**config.mk**
```make
export PLATFORM = ihp-sg13g2
export DESIGN_NAME = avalon_sink
export DESIGN_NICKNAME = d
export VERILOG_FILES = /design/src/rtl/avalon_sink.sv
export SDC_FILE = /design/constraint.sdc
export NUM_CORES = 1
export LEC_CHECK = 0
export BUFFER_PORTS_ARGS = -buffer_cell sg13g2_buf_2
export CORE_ASPECT_RATIO = 1.2
export CORE_UTILIZATION = 45
export DETAILED_ROUTE_END_ITERATION = 8
export PLACE_DENSITY = 0.73
export SLEW_MARGIN = 20
export SYNTH_ARGS = -nofsm -noshare
export SYNTH_HDL_FRONTEND = slang
export SYNTH_SLANG_ARGS = --single-unit
```
**constraint.sdc**
```tcl
create_clock -name clk -period 1.25 [get_ports clk]
set_input_delay 0 -clock clk [delete_from_list [all_inputs] [get_ports clk]]
set_output_delay 0 -clock clk [all_outputs]
set_load 0.05 [all_outputs]
```
**src/rtl/avalon_sink.sv**
```systemverilog
// Streaming sink: DEPTH-beat circular buffer fed by a valid/ready handshake, plus a
// 4,5,6 frame checker on accepted beats. Define AVALON_SINK_BACKPRESSURE_EN to stall every 4th cycle.
module avalon_sink #(
  parameter int DEPTH = 4,
  parameter int DW    = 8
) (
  input  logic                     clk,
  input  logic                     reset,
  input  logic                     valid,
  input  logic [DW-1:0]            data,
  output logic                     ready,
  input  logic                     out_ready,
  output logic                     out_valid,
  output logic [DW-1:0]            out_data,
  output logic [$clog2(DEPTH):0]   level,
  output logic                     frame_done,
  output logic                     err,
  output logic [7:0]               frame_count,
  output logic [7:0]               err_count
);
  localparam int AW = $clog2(DEPTH);
  localparam logic [AW:0] FULL_LVL = (AW+1)'(DEPTH);

  typedef enum logic [1:0] {EXP4, EXP5, EXP6} state_t;

  logic [DEPTH-1:0][DW-1:0] mem;
  logic [AW-1:0]            wr_ptr, rd_ptr;
  logic                     full, push, pop;
  state_t                   state, state_nxt;
  logic                     done_d, err_d;

  assign full = (level == FULL_LVL);

`ifdef AVALON_SINK_BACKPRESSURE_EN
  logic [1:0] bp_cnt;
  always_ff @(posedge clk) begin
    if (reset) bp_cnt <= 2'd0;
    else       bp_cnt <= bp_cnt + 2'd1;
  end
  assign ready = !full && (bp_cnt != 2'd3);
`else
  assign ready = !full;
`endif

  // ready is derived from the pre-edge level, so a pop never opens a slot the same cycle
  assign push      = valid && ready;
  assign out_valid = (level != '0);
  assign pop       = out_valid && out_ready;
  assign out_data  = mem[rd_ptr];

  always_ff @(posedge clk) begin
    if (push) mem[wr_ptr] <= data;
  end

  always_ff @(posedge clk) begin
    if (reset) begin
      wr_ptr <= '0;
      rd_ptr <= '0;
      level  <= '0;
    end else begin
      if (push) wr_ptr <= wr_ptr + AW'(1);
      if (pop)  rd_ptr <= rd_ptr + AW'(1);
      case ({push, pop})
        2'b10:   level <= level + (AW+1)'(1);
        2'b01:   level <= level - (AW+1)'(1);
        default: level <= level;
      endcase
    end
  end

  always_ff @(posedge clk) begin
    if (reset) state <= EXP4;
    else       state <= state_nxt;
  end

  // A stray 4 always restarts the frame as its first beat
  always_comb begin
    state_nxt = state;
    done_d    = 1'b0;
    err_d     = 1'b0;
    if (push) begin
      case (state)
        EXP4: begin
          if (data == DW'(4)) state_nxt = EXP5;
          else                err_d     = 1'b1;
        end
        EXP5: begin
          if (data == DW'(5)) state_nxt = EXP6;
          else begin
            err_d     = 1'b1;
            state_nxt = (data == DW'(4)) ? EXP5 : EXP4;
          end
        end
        EXP6: begin
          if (data == DW'(6)) begin
            done_d    = 1'b1;
            state_nxt = EXP4;
          end else begin
            err_d     = 1'b1;
            state_nxt = (data == DW'(4)) ? EXP5 : EXP4;
          end
        end
        default: state_nxt = EXP4;
      endcase
    end
  end

  always_ff @(posedge clk) begin
    if (reset) begin
      frame_done  <= 1'b0;
      err         <= 1'b0;
      frame_count <= 8'd0;
      err_count   <= 8'd0;
    end else begin
      frame_done <= done_d;
      err        <= err_d;
      if (done_d) frame_count <= frame_count + 8'd1;
      if (err_d && err_count != 8'hFF) err_count <= err_count + 8'd1;
    end
  end
endmodule

```
==> impl_metrics.tcl, run 1 <==
set metrics [dict create \
    die_area_um2 20700 \
    regArea_um2 2900 \
    post_drt_wl_per_cell_um 21.7 \
    ys_warn_count 1 \
    violations "fanout limit" \
    setup_ws_ns 0.0852 \
    wl_mm 8.82 \
    area_delta_synth_final_pct 29.5 \
    netlist_instances 252 \
    vdd_drop_max_mv 6.22 \
    crit_type "flip-flop to flip-flop" \
    netlist_area_um2 5310 \
    synth_compound_area_share_pct 3.62 \
    grt.metal4_usage_pct 0 \
    hp-start "data[6]" \
    rr_worst_depth 4 \
    coreArea_um2 11600 \
    top_usage_layer "Metal2" \
    rows 31 \
    min_period_ns 1.16 \
    p_int_uw 4630 \
    fin_skew_ns 0.00321 \
    wl_metal2_mm 5.22 \
    drt-initial-drc-count 67 \
    critPathBufInv 0 \
    synth_comb_area_leader "multiplexers" \
    drv_fanout 1 \
    yosys.cell_types.count 34 \
    hold_slack_ns 0.268 \
    io_buffers 42 \
    start_util_pct 45.9 \
    yosys.area_share.xor_xnor_pct 3.01 \
    hold_violations 0 \
    tapCellCount 0 \
    grt_pass1_vias 2230 \
    finalMaxSlewViolations 0 \
    arrival_ns 1.38 \
    setup_viol 0 \
    fmax_mhz 858 \
    die_w_um 134 \
    worstSetupEndpointType "flip-flop" \
    status "complete, but fails checks" \
    synth_most_common_cell "dfrbpq_1" \
    insertion_delay_ns 0.33 \
    gp_congestion 0.482 \
    synthMuxAreaShare_pct 19.5 \
    switching_power_uw 1270 \
    synth_top_area_share_pct 54.4 \
    cts_tree "done" \
    yosys.area.top_type "dfrbpq_1" \
    combinationalPowerShare_pct 18.3 \
    path_clk_slew_ns 0.03 \
    diodes 0 \
    cts_buffer_depth 2 \
    worst_pin_slew_ns 0.472 \
    grt_pass1_wl_mm 14.2 \
    syn_area_per_cell_um2 21.1 \
    leakage_uw 0.335 \
    hold-path-cell-count 3 \
    worstReg2RegEnd "mem[16]" \
    r2r_setup_slack_ns 0.09 \
    fin_crit_sh_pct 93.2 \
    ys.flop_type "dfrbpq_1" \
    grt_usage_pct 6.34 \
    power_switching_share_pct 21.5 \
    cp_cell_sequence "nor2_1 -> a21oi_2 -> nand3b_1 -> mux2_2" \
    cts_buffers 17 \
    powerDensity_nw_per_um2 857 \
    cpMaxStageDelayCell "nand3b_1" \
    wl_metal4_um 54 \
    viasPerCell 5.16 \
    maxCapViolCount 0 \
    root_buffer "buf_4" \
    cp-start-kind "flip-flop" \
    final_layout_size_suffix_gt1_share_pct 19.2 \
    cpPeakStageDelay_ns 0.42 \
    antenna_found_initial 0 \
    vias 2101 \
    total_power_uw 5900 \
    holdPathEnd "mem[6]" \
    pre_cts_slack_ns 0.0207 \
    layout.nets 407 \
    synthTopCellsByArea "dfrbpq_1, mux2_1, mux4_1, nor2_1, xnor2_1" \
    multi_input_area_um2 2250 \
    use_metal3_pct 9.53 \
    dr.pass1.iters 4 \
    grt_start_max_net_pins 17 \
    path_max_fanout 8 \
    n_fill_cell 606 \
    ys_top_cells_by_count "dfrbpq_1, mux2_1, nor2_1" \
    seqPwrFrac_pct 54.2 \
    ys_ff_latch 59 \
    cp.required_ns 1.46 \
    drc 0 \
    seq_area_frac_synth_pct 54.4 \
    postRouteAntennaNets 0 \
    route.metal3.wl_mm 3.54 \
    grt.overflow.total 0 \
    htree_levels 4 \
    clkPwrFrac_pct 27.5 \
    use_metal2_pct 16.6 \
    yosys.area_share.simple_pct 15.9 \
    hold_path.class "input pin to flip-flop" \
    io_pins 43 \
    die_h_um 154 \
    hpwl_mm 6.73 \
    clock_sinks 59 \
    cp_top_family "simple AND/OR/NAND/NOR gates" \
    relSlewSlack_pct 81.2 \
    reg2reg_from "level[1]" \
]
[kinds of logic (layout without fill, tap and decap cells)]
kind of cell	count (synthesis)	count (layout)
mux	48	48
other cells	1	59
xor+xnor	11	11
simple gates	90	90
buf+inv	25	122
flops	59	59
compound gates	18	18
[cells in the final DEF, fill, tap and decap left out, types with 8 or more instances in the layout]
cell type      count
nand3_1            8
dfrbpq_1          55
mux4_1             8
nand2_1            9
buf_2             43
xnor2_1            9
nor2_1            23
buf_8             16
dlygate4sd3_1     11
nor3_1            13
mux2_1            36
buf_1             32
a21oi_1           10
tiehi             59
nor2b_1            9
inv_1             17
[state kept, by name, indices dropped and copies added, names as in the netlist]
name,cells
err,1
err_count,8
frame_count,8
frame_done,1
level,3
mem,32
rd_ptr,2
state,2
wr_ptr,2
[power groups by stage]
| stage | Combinational (µW) | Clock, µW | Sequential, µW |
|---|---|---|---|
| 2_1_floorplan | 788 | 0 | 3220 |
| 3_3_place_gp | 1040 | 0 | 3210 |
| 3_5_place_dp | 1050 | 0 | 3220 |
| 4_1_cts | 1080 | 1660 | 3200 |
| 5_1_grt | 1150 | 1760 | 3230 |
| 6_report | 1080 | 1620 | 3200 |
[stage by stage]
stage          utilization (%)  TNS (ns)  area (µm²)  cells
3_3_place_gp              53.3         0        6180    362
3_5_place_dp              53.3         0        6180    362
5_1_grt                   59.4  -0.00388        6880    407
6_report                  59.4         0        6880    407
4_1_cts                   59.0         0        6840    404
2_1_floorplan                -   -0.0191        5740    310
[area by class of cell]
type	count	area share (%)
Tie cell	59	6.22
Multi-Input combinational cell	167	32.7
Clock inverter	5	0.395
Clock buffer	26	6.64
Sequential cell	59	42.1
Timing Repair Buffer	78	10.9
Inverter	13	1.05
[worst max path at each step]
stage | from | end | slack [ns] | depth (start not counted)
final | level[1] | mem[16] | 0.09 | 4
after global placement | err_count[1] | err_count[3] | 0.04 | 5
after floorplan | level[0] | mem[0] | -0.02 | 5
after detailed placement | err_count[1] | err_count[3] | 0.02 | 5
after global routing | err_count[1] | err_count[1] | -0.003 | 7
after CTS | err_count[1] | err_count[3] | 0.006 | 5
[layer usage]
| metal | vias to the layer above | share of wire, % |
|---|---|---|
| Metal5 | - | 0 |
| Metal4 | 0 | 0.61 |
| Metal1 | 1183 | - |
| Metal3 | 14 | 40 |
| Metal2 | 904 | 59 |
[worst register-to-register path: stages (launching register included)]
cell	delay, ns
dfrbpq_2	0.20
nor2_1	0.07
a21oi_2	0.11
nand3b_1	0.42
mux2_2	0.25
[what timing repair did]
action,in CTS,in global routing
resized for setup,0,3
setup endpoints to repair,0,13
endpoints found under the hold margin,41,0
hold buffers,11,0
setup buffers,0,3
No activity file was read; power rests on OpenSTA's default activity.
==> run 2, diff against run 1 <==
--- a/config.mk
+++ b/config.mk
@@ -7,6 +7,7 @@
 export LEC_CHECK = 0
 export BUFFER_PORTS_ARGS = -buffer_cell sg13g2_buf_2
 export CORE_ASPECT_RATIO = 1.2
+export CORE_MARGIN = 20
 export CORE_UTILIZATION = 45
 export DETAILED_ROUTE_END_ITERATION = 8
 export PLACE_DENSITY = 0.73
==> run 2 against run 1 <==
The run still ends with fanout limit unresolved. Hold slack worse by 0.062 ns. Clock skew fell by 0.00067 ns. Global-route usage fell by 0.33 points. Non-clock buffer count grew 5. Via count rose by 3.2%. Die area rose by 7.1%. Final cell count up 1.5%. Combinational power about the same. First-iteration DRC count is 18% lower. Routed wire length increased by 4.0%. Setup slack got worse by 0.018 ns. Clock power about the same. Critical path type unchanged. Largest cell class unchanged. Largest power group unchanged. Highest routed layer unchanged.
==> impl_metrics.tcl, run 2 (synthesis gave the netlist of run 1 again) <==
set metrics [dict create \
    total_power_uw 5920 \
    die_area_um2 22100 \
    insertion_delay_ns 0.33 \
    grt_usage_pct 6.01 \
    fin_crit_sh_pct 94.7 \
    cp.required_ns 1.47 \
    drt-initial-drc-count 55 \
    final_layout_size_suffix_gt1_share_pct 21.1 \
    relSlewSlack_pct 91.8 \
    setup_viol 0 \
    hold-path-cell-count 3 \
    rr_worst_depth 7 \
    vdd_drop_max_mv 7.85 \
    path_max_fanout 6 \
    postRouteAntennaNets 0 \
    io_pins 43 \
    hp-start "reset" \
    rows 30 \
    io_buffers 42 \
    diodes 0 \
    final_cell_mix "tiehi, dfrbpq_1, buf_2, mux2_1, buf_1" \
    gp_congestion 0.505 \
    arrival_ns 1.40 \
    largest_reg_flops 32 \
    crit_type "flip-flop to flip-flop" \
    cp_top_family "compound AO/OA/AOI/OAI gates" \
    coreArea_um2 11200 \
    cts_buffer_depth 2 \
    die_h_um 159 \
    wl_mm 9.17 \
    r2r_setup_slack_ns 0.07 \
    hold_path.class "input pin to flip-flop" \
    reg2reg_from "err_count[2]" \
    grt_pass1_wl_mm 14.6 \
    regArea_um2 2900 \
    route.metal3.wl_mm 3.67 \
    grt_pass1_vias 2266 \
    layout.nets 412 \
    fmax_mhz 845 \
    cts_tree "done" \
    utilization_pct 62.1 \
    critPathBufInv 2 \
    powerDensity_nw_per_um2 851 \
    hpwl_mm 6.91 \
    min_period_ns 1.18 \
    start_util_pct 47.4 \
    antenna_found_initial 0 \
    worst_pin_slew_ns 0.206 \
    hold_slack_ns 0.206 \
    hold_violations 0 \
    clock_sinks 59 \
    grt_start_max_net_pins 17 \
    status "complete, but fails checks" \
    wl_metal2_mm 5.43 \
    final_common_cell "tiehi" \
    holdPathEnd "err" \
    worstSetupEndpointType "flip-flop" \
    drc 0 \
    rsz0062_at_grt "false" \
    drv_fanout 1 \
    multi_input_area_um2 2250 \
    viasPerCell 5.25 \
    vias 2168 \
    largest-register "mem" \
    root_buffer "buf_4" \
    leakage_uw 0.303 \
    wl_metal4_um 75 \
    dr.pass1.iters 4 \
    reg.largest.list "mem: 32 flops, err_count: 8 flops, frame_count: 8 flops" \
    maxCapViolCount 0 \
    die_w_um 139 \
    n_fill_cell 595 \
    violations "fanout limit" \
    htree_levels 4 \
    tapCellCount 0 \
    cpMaxStageDelayCell "dfrbpq_2" \
    finalMaxSlewViolations 0 \
    post_drt_wl_per_cell_um 22.2 \
    crit_cells 7 \
    grt.overflow.total 0 \
    cpPeakStageDelay_ns 0.20 \
    fin_skew_ns 0.00253 \
    cts_buffers 17 \
    worstReg2RegEnd "err_count[5]" \
    area_delta_synth_final_pct 31.0 \
    cp-start-kind "flip-flop" \
    cp_cell_sequence "and4_2 -> a221oi_1 -> o21ai_1 -> buf_4 -> buf_1 -> nor3_1 -> mux2_1" \
    path_clk_slew_ns 0.03 \
]
[run 2: cell types whose count changed in the layout (fill, tap and decap cells not counted)]
cell and delta:
buf_4 +3, a21o_1 -1, buf_1 +2, dfrbpq_1 -4
dfrbpq_2 +4, buf_2 +1, a21o_2 +1
[run 2: repair_timing]
item	CTS	global route
hold buffers	11	0
setup buffers	3	4
gates resized for setup	2	6
endpoints found under the setup margin	6	25
pin swaps	1	4
endpoints found under the hold margin	42	0
[run 2: per-layer routing]
layer	vias up	track usage (%)	part of all wire [%]
Metal1	1189	-	-
Metal3	18	8.35	40
Metal5	-	0	0
Metal4	0	0	0.82
Metal2	961	16.7	59
[run 2: how the worst max path moves through the flow]
| stage | slack [ns] | start | end |
|---|---|---|---|
| global route | 0.005 | err_count[2] | err_count[5] |
| finish | 0.07 | err_count[2] | err_count[5] |
| floorplan | -0.02 | level[0] | mem[0] |
| detailed placement | -0.12 | err_count[3] | err_count[3] |
| CTS | 0.002 | rd_ptr[0] | out_data[1] |
| global placement | -0.05 | err_count[1] | err_count[3] |
[run 2: through the flow]
stage          setup slack, ns  cells  TNS (ns)  cell area [µm²]
5_1_grt                0.00461    413         0             6960
3_5_place_dp            -0.123    363    -0.320             6190
2_1_floorplan          -0.0191    310   -0.0191             5740
6_report                0.0668    413         0             6960
4_1_cts                0.00200    409         0             6900
3_3_place_gp           -0.0539    363   -0.0539             6190
[run 2: cell type report]
type,count,share of cell area [%]
tie cells,59,6.15
repair buffers,83,11.7
flip-flops and latches,59,41.7
clock buffers,27,6.68
clock inverters,5,0.391
inverters,13,1.04
multi-input cells,167,32.3
[run 2: worst min-delay path: stages]
cell and delay [ns]:
dlygate4sd3_1 0.34, buf_2 0.12, nor2b_1 0.04
[run 2: power breakdown]
part / switching, µW / total (µW) / internal (µW)
clock: 573 / 1640 / 1060
combinational: 569 / 1090 / 526
sequential: 134 / 3190 / 3050
==> run 3, diff against run 2 <==
--- a/config.mk
+++ b/config.mk
@@ -10,6 +10,7 @@
 export CORE_MARGIN = 20
 export CORE_UTILIZATION = 45
 export DETAILED_ROUTE_END_ITERATION = 8
+export GPL_TIMING_DRIVEN = 0
 export PLACE_DENSITY = 0.73
 export SLEW_MARGIN = 20
 export SYNTH_ARGS = -nofsm -noshare
==> run 3 against run 2 <==
The flow still finishes with violations (fanout limit). Die area unchanged. Global-route usage down 0.077 points. Hold slack got worse by 0.14 ns. Via count fell by 0.83%. Critical path depth grew 1. Sequential power about the same. Register-to-register slack barely moved. Non-clock buffer count shrank 1. Clock-buffer cell count shrank 1. Routed wire length increased by 0.98%. Critical endpoint is now frame_count[7]. Setup slack lost 0.0016 ns.
==> impl_metrics.tcl, run 3 (synthesis gave the netlist of run 1 again) <==
set metrics [dict create \
    pre_cts_slack_ns -0.161 \
    root_buffer "buf_4" \
    fmax_mhz 844 \
    viasPerCell 5.23 \
    path_max_fanout 7 \
    grt.overflow.total 0 \
    relSlewSlack_pct 88.9 \
    powerDensity_nw_per_um2 854 \
    final_layout_size_suffix_gt1_share_pct 21.4 \
    grt_usage_pct 5.93 \
    htree_levels 4 \
    n_fill_cell 580 \
    leakage_uw 0.305 \
    largest_reg_flops 32 \
    cts_buffer_depth 2 \
    total_power_uw 5970 \
    fin_crit_sh_pct 94.8 \
    postRouteAntennaNets 0 \
    area_delta_synth_final_pct 31.6 \
    arrival_ns 1.40 \
    die_area_um2 22100 \
    path_clk_slew_ns 0.03 \
    hold_path.class "input pin to flip-flop" \
    drt-initial-drc-count 66 \
    reg.largest.list "mem: 32 flops, err_count: 8 flops, frame_count: 8 flops" \
    gp_congestion 0.507 \
    post_drt_wl_per_cell_um 22.5 \
    finalMaxSlewViolations 0 \
    grt_pass1_vias 2265 \
    diodes 0 \
    final_common_cell "tiehi" \
    io_pins 43 \
    cpPeakStageDelay_ns 0.35 \
    dr.pass1.iters 4 \
    violations "fanout limit" \
    vias 2150 \
    cts_buffers 17 \
    cpMaxStageDelayCell "dlygate4sd3_1" \
    worstSetupEndpointType "flip-flop" \
    antenna_found_initial 0 \
    status "complete, but fails checks" \
    cp.required_ns 1.47 \
    hpwl_mm 6.81 \
    cp-start-kind "input pin" \
    wl_mm 9.26 \
    grt_pass1_wl_mm 14.5 \
    drc 0 \
    crit_type "input pin to flip-flop" \
    clock_sinks 59 \
    die_h_um 159 \
    tapCellCount 0 \
    die_w_um 139 \
    coreArea_um2 11200 \
    worst_pin_slew_ns 0.279 \
    critPathBufInv 3 \
    cts_tree "done" \
    fin_skew_ns 0.00568 \
    maxCapViolCount 0 \
    final_cell_mix "tiehi, dfrbpq_1, buf_2, mux2_1, buf_1" \
    rows 30 \
    io_buffers 40 \
    setup_viol 0 \
    insertion_delay_ns 0.33 \
    cp_cell_sequence "dlygate4sd3_1 -> buf_2 -> nor2b_2 -> nand3_1 -> buf_1 -> nor4_2 -> and3_1 -> mux2_1" \
    drv_fanout 1 \
    hold_violations 0 \
    start_util_pct 47.4 \
    utilization_pct 62.3 \
    min_period_ns 1.18 \
    largest-register "mem" \
    grt_start_max_net_pins 17 \
    vdd_drop_max_mv 6.28 \
    cp_top_family "simple AND/OR/NAND/NOR gates" \
    setup_ws_ns 0.0652 \
    layout.nets 411 \
]
## run 3: changes by cell type in the layout (fill, tap and decap cells not counted), moves of 2 or more
| cell | change |
|---|---|
| buf_1 | -3 |
| buf_4 | -3 |
| buf_8 | +3 |
| dfrbpq_1 | +4 |
| dfrbpq_2 | -4 |
| nor2_1 | -2 |
| nor2_2 | +2 |
## run 3: final cells by class
type	count	area, µm²	area share (%)
flip-flops and latches	59	2900	41.4
clock inverters	5	27.2	0.389
tie cells	59	428	6.13
inverters	13	72.6	1.04
multi-input cells	167	2280	32.5
repair buffers	70	726	10.4
clock buffers	26	457	6.54
plain buffers	12	107	1.53
## run 3: path summary, 6_finish.rpt
kind         startpoint  slack [ns]        endpoint  depth (start not counted)
max reg2reg    level[0]        0.07  frame_count[4]                          7
min             data[0]        0.06         mem[24]                          3
min reg2reg     mem[31]        0.32         mem[31]                          1
max             data[2]        0.07  frame_count[7]                          8
## run 3: where the power goes
group          total [µW]  internal (µW)  switching [µW]
Combinational        1150            559             592
Clock                1630           1060             575
Sequential           3190           3050             137
Total                5970           4670            1300
## run 3: per-layer routing
metal   track usage (%)  routed length, µm
Metal2             15.8               5430
Metal3             8.74               3740
Metal4                0                 95
Metal5                0                  0
## run 3: per-stage QoR
step / hold slack, ns / instance area [µm²] / std cells / TNS (ns)
CTS: 0.0481 / 6890 / 403 / 0
global placement: 0.226 / 6100 / 350 / -1.27
global route: 0.0511 / 6990 / 411 / -0.00501
floorplan: 0.129 / 5740 / 310 / -0.0191
detailed placement: 0.229 / 6170 / 359 / -2.18
finish: 0.0627 / 6990 / 411 / 0
## run 3: worst register-to-register path, stage by stage (launching register included)
cell and delay (ns):
dfrbpq_2 0.21, nor2_2 0.07, a21o_2 0.17, buf_2 0.10, buf_2 0.12, nor4_1 0.22, xnor2_1 0.13, nor2_1 0.05
## run 3: what timing repair did
item / in CTS / in global routing
resized for setup: 6 / 7
hold buffers: 11 / 0
endpoints found under the hold margin: 38 / 0
pin swaps: 1 / 0
setup endpoints to repair: 37 / 26
setup buffers: 2 / 8
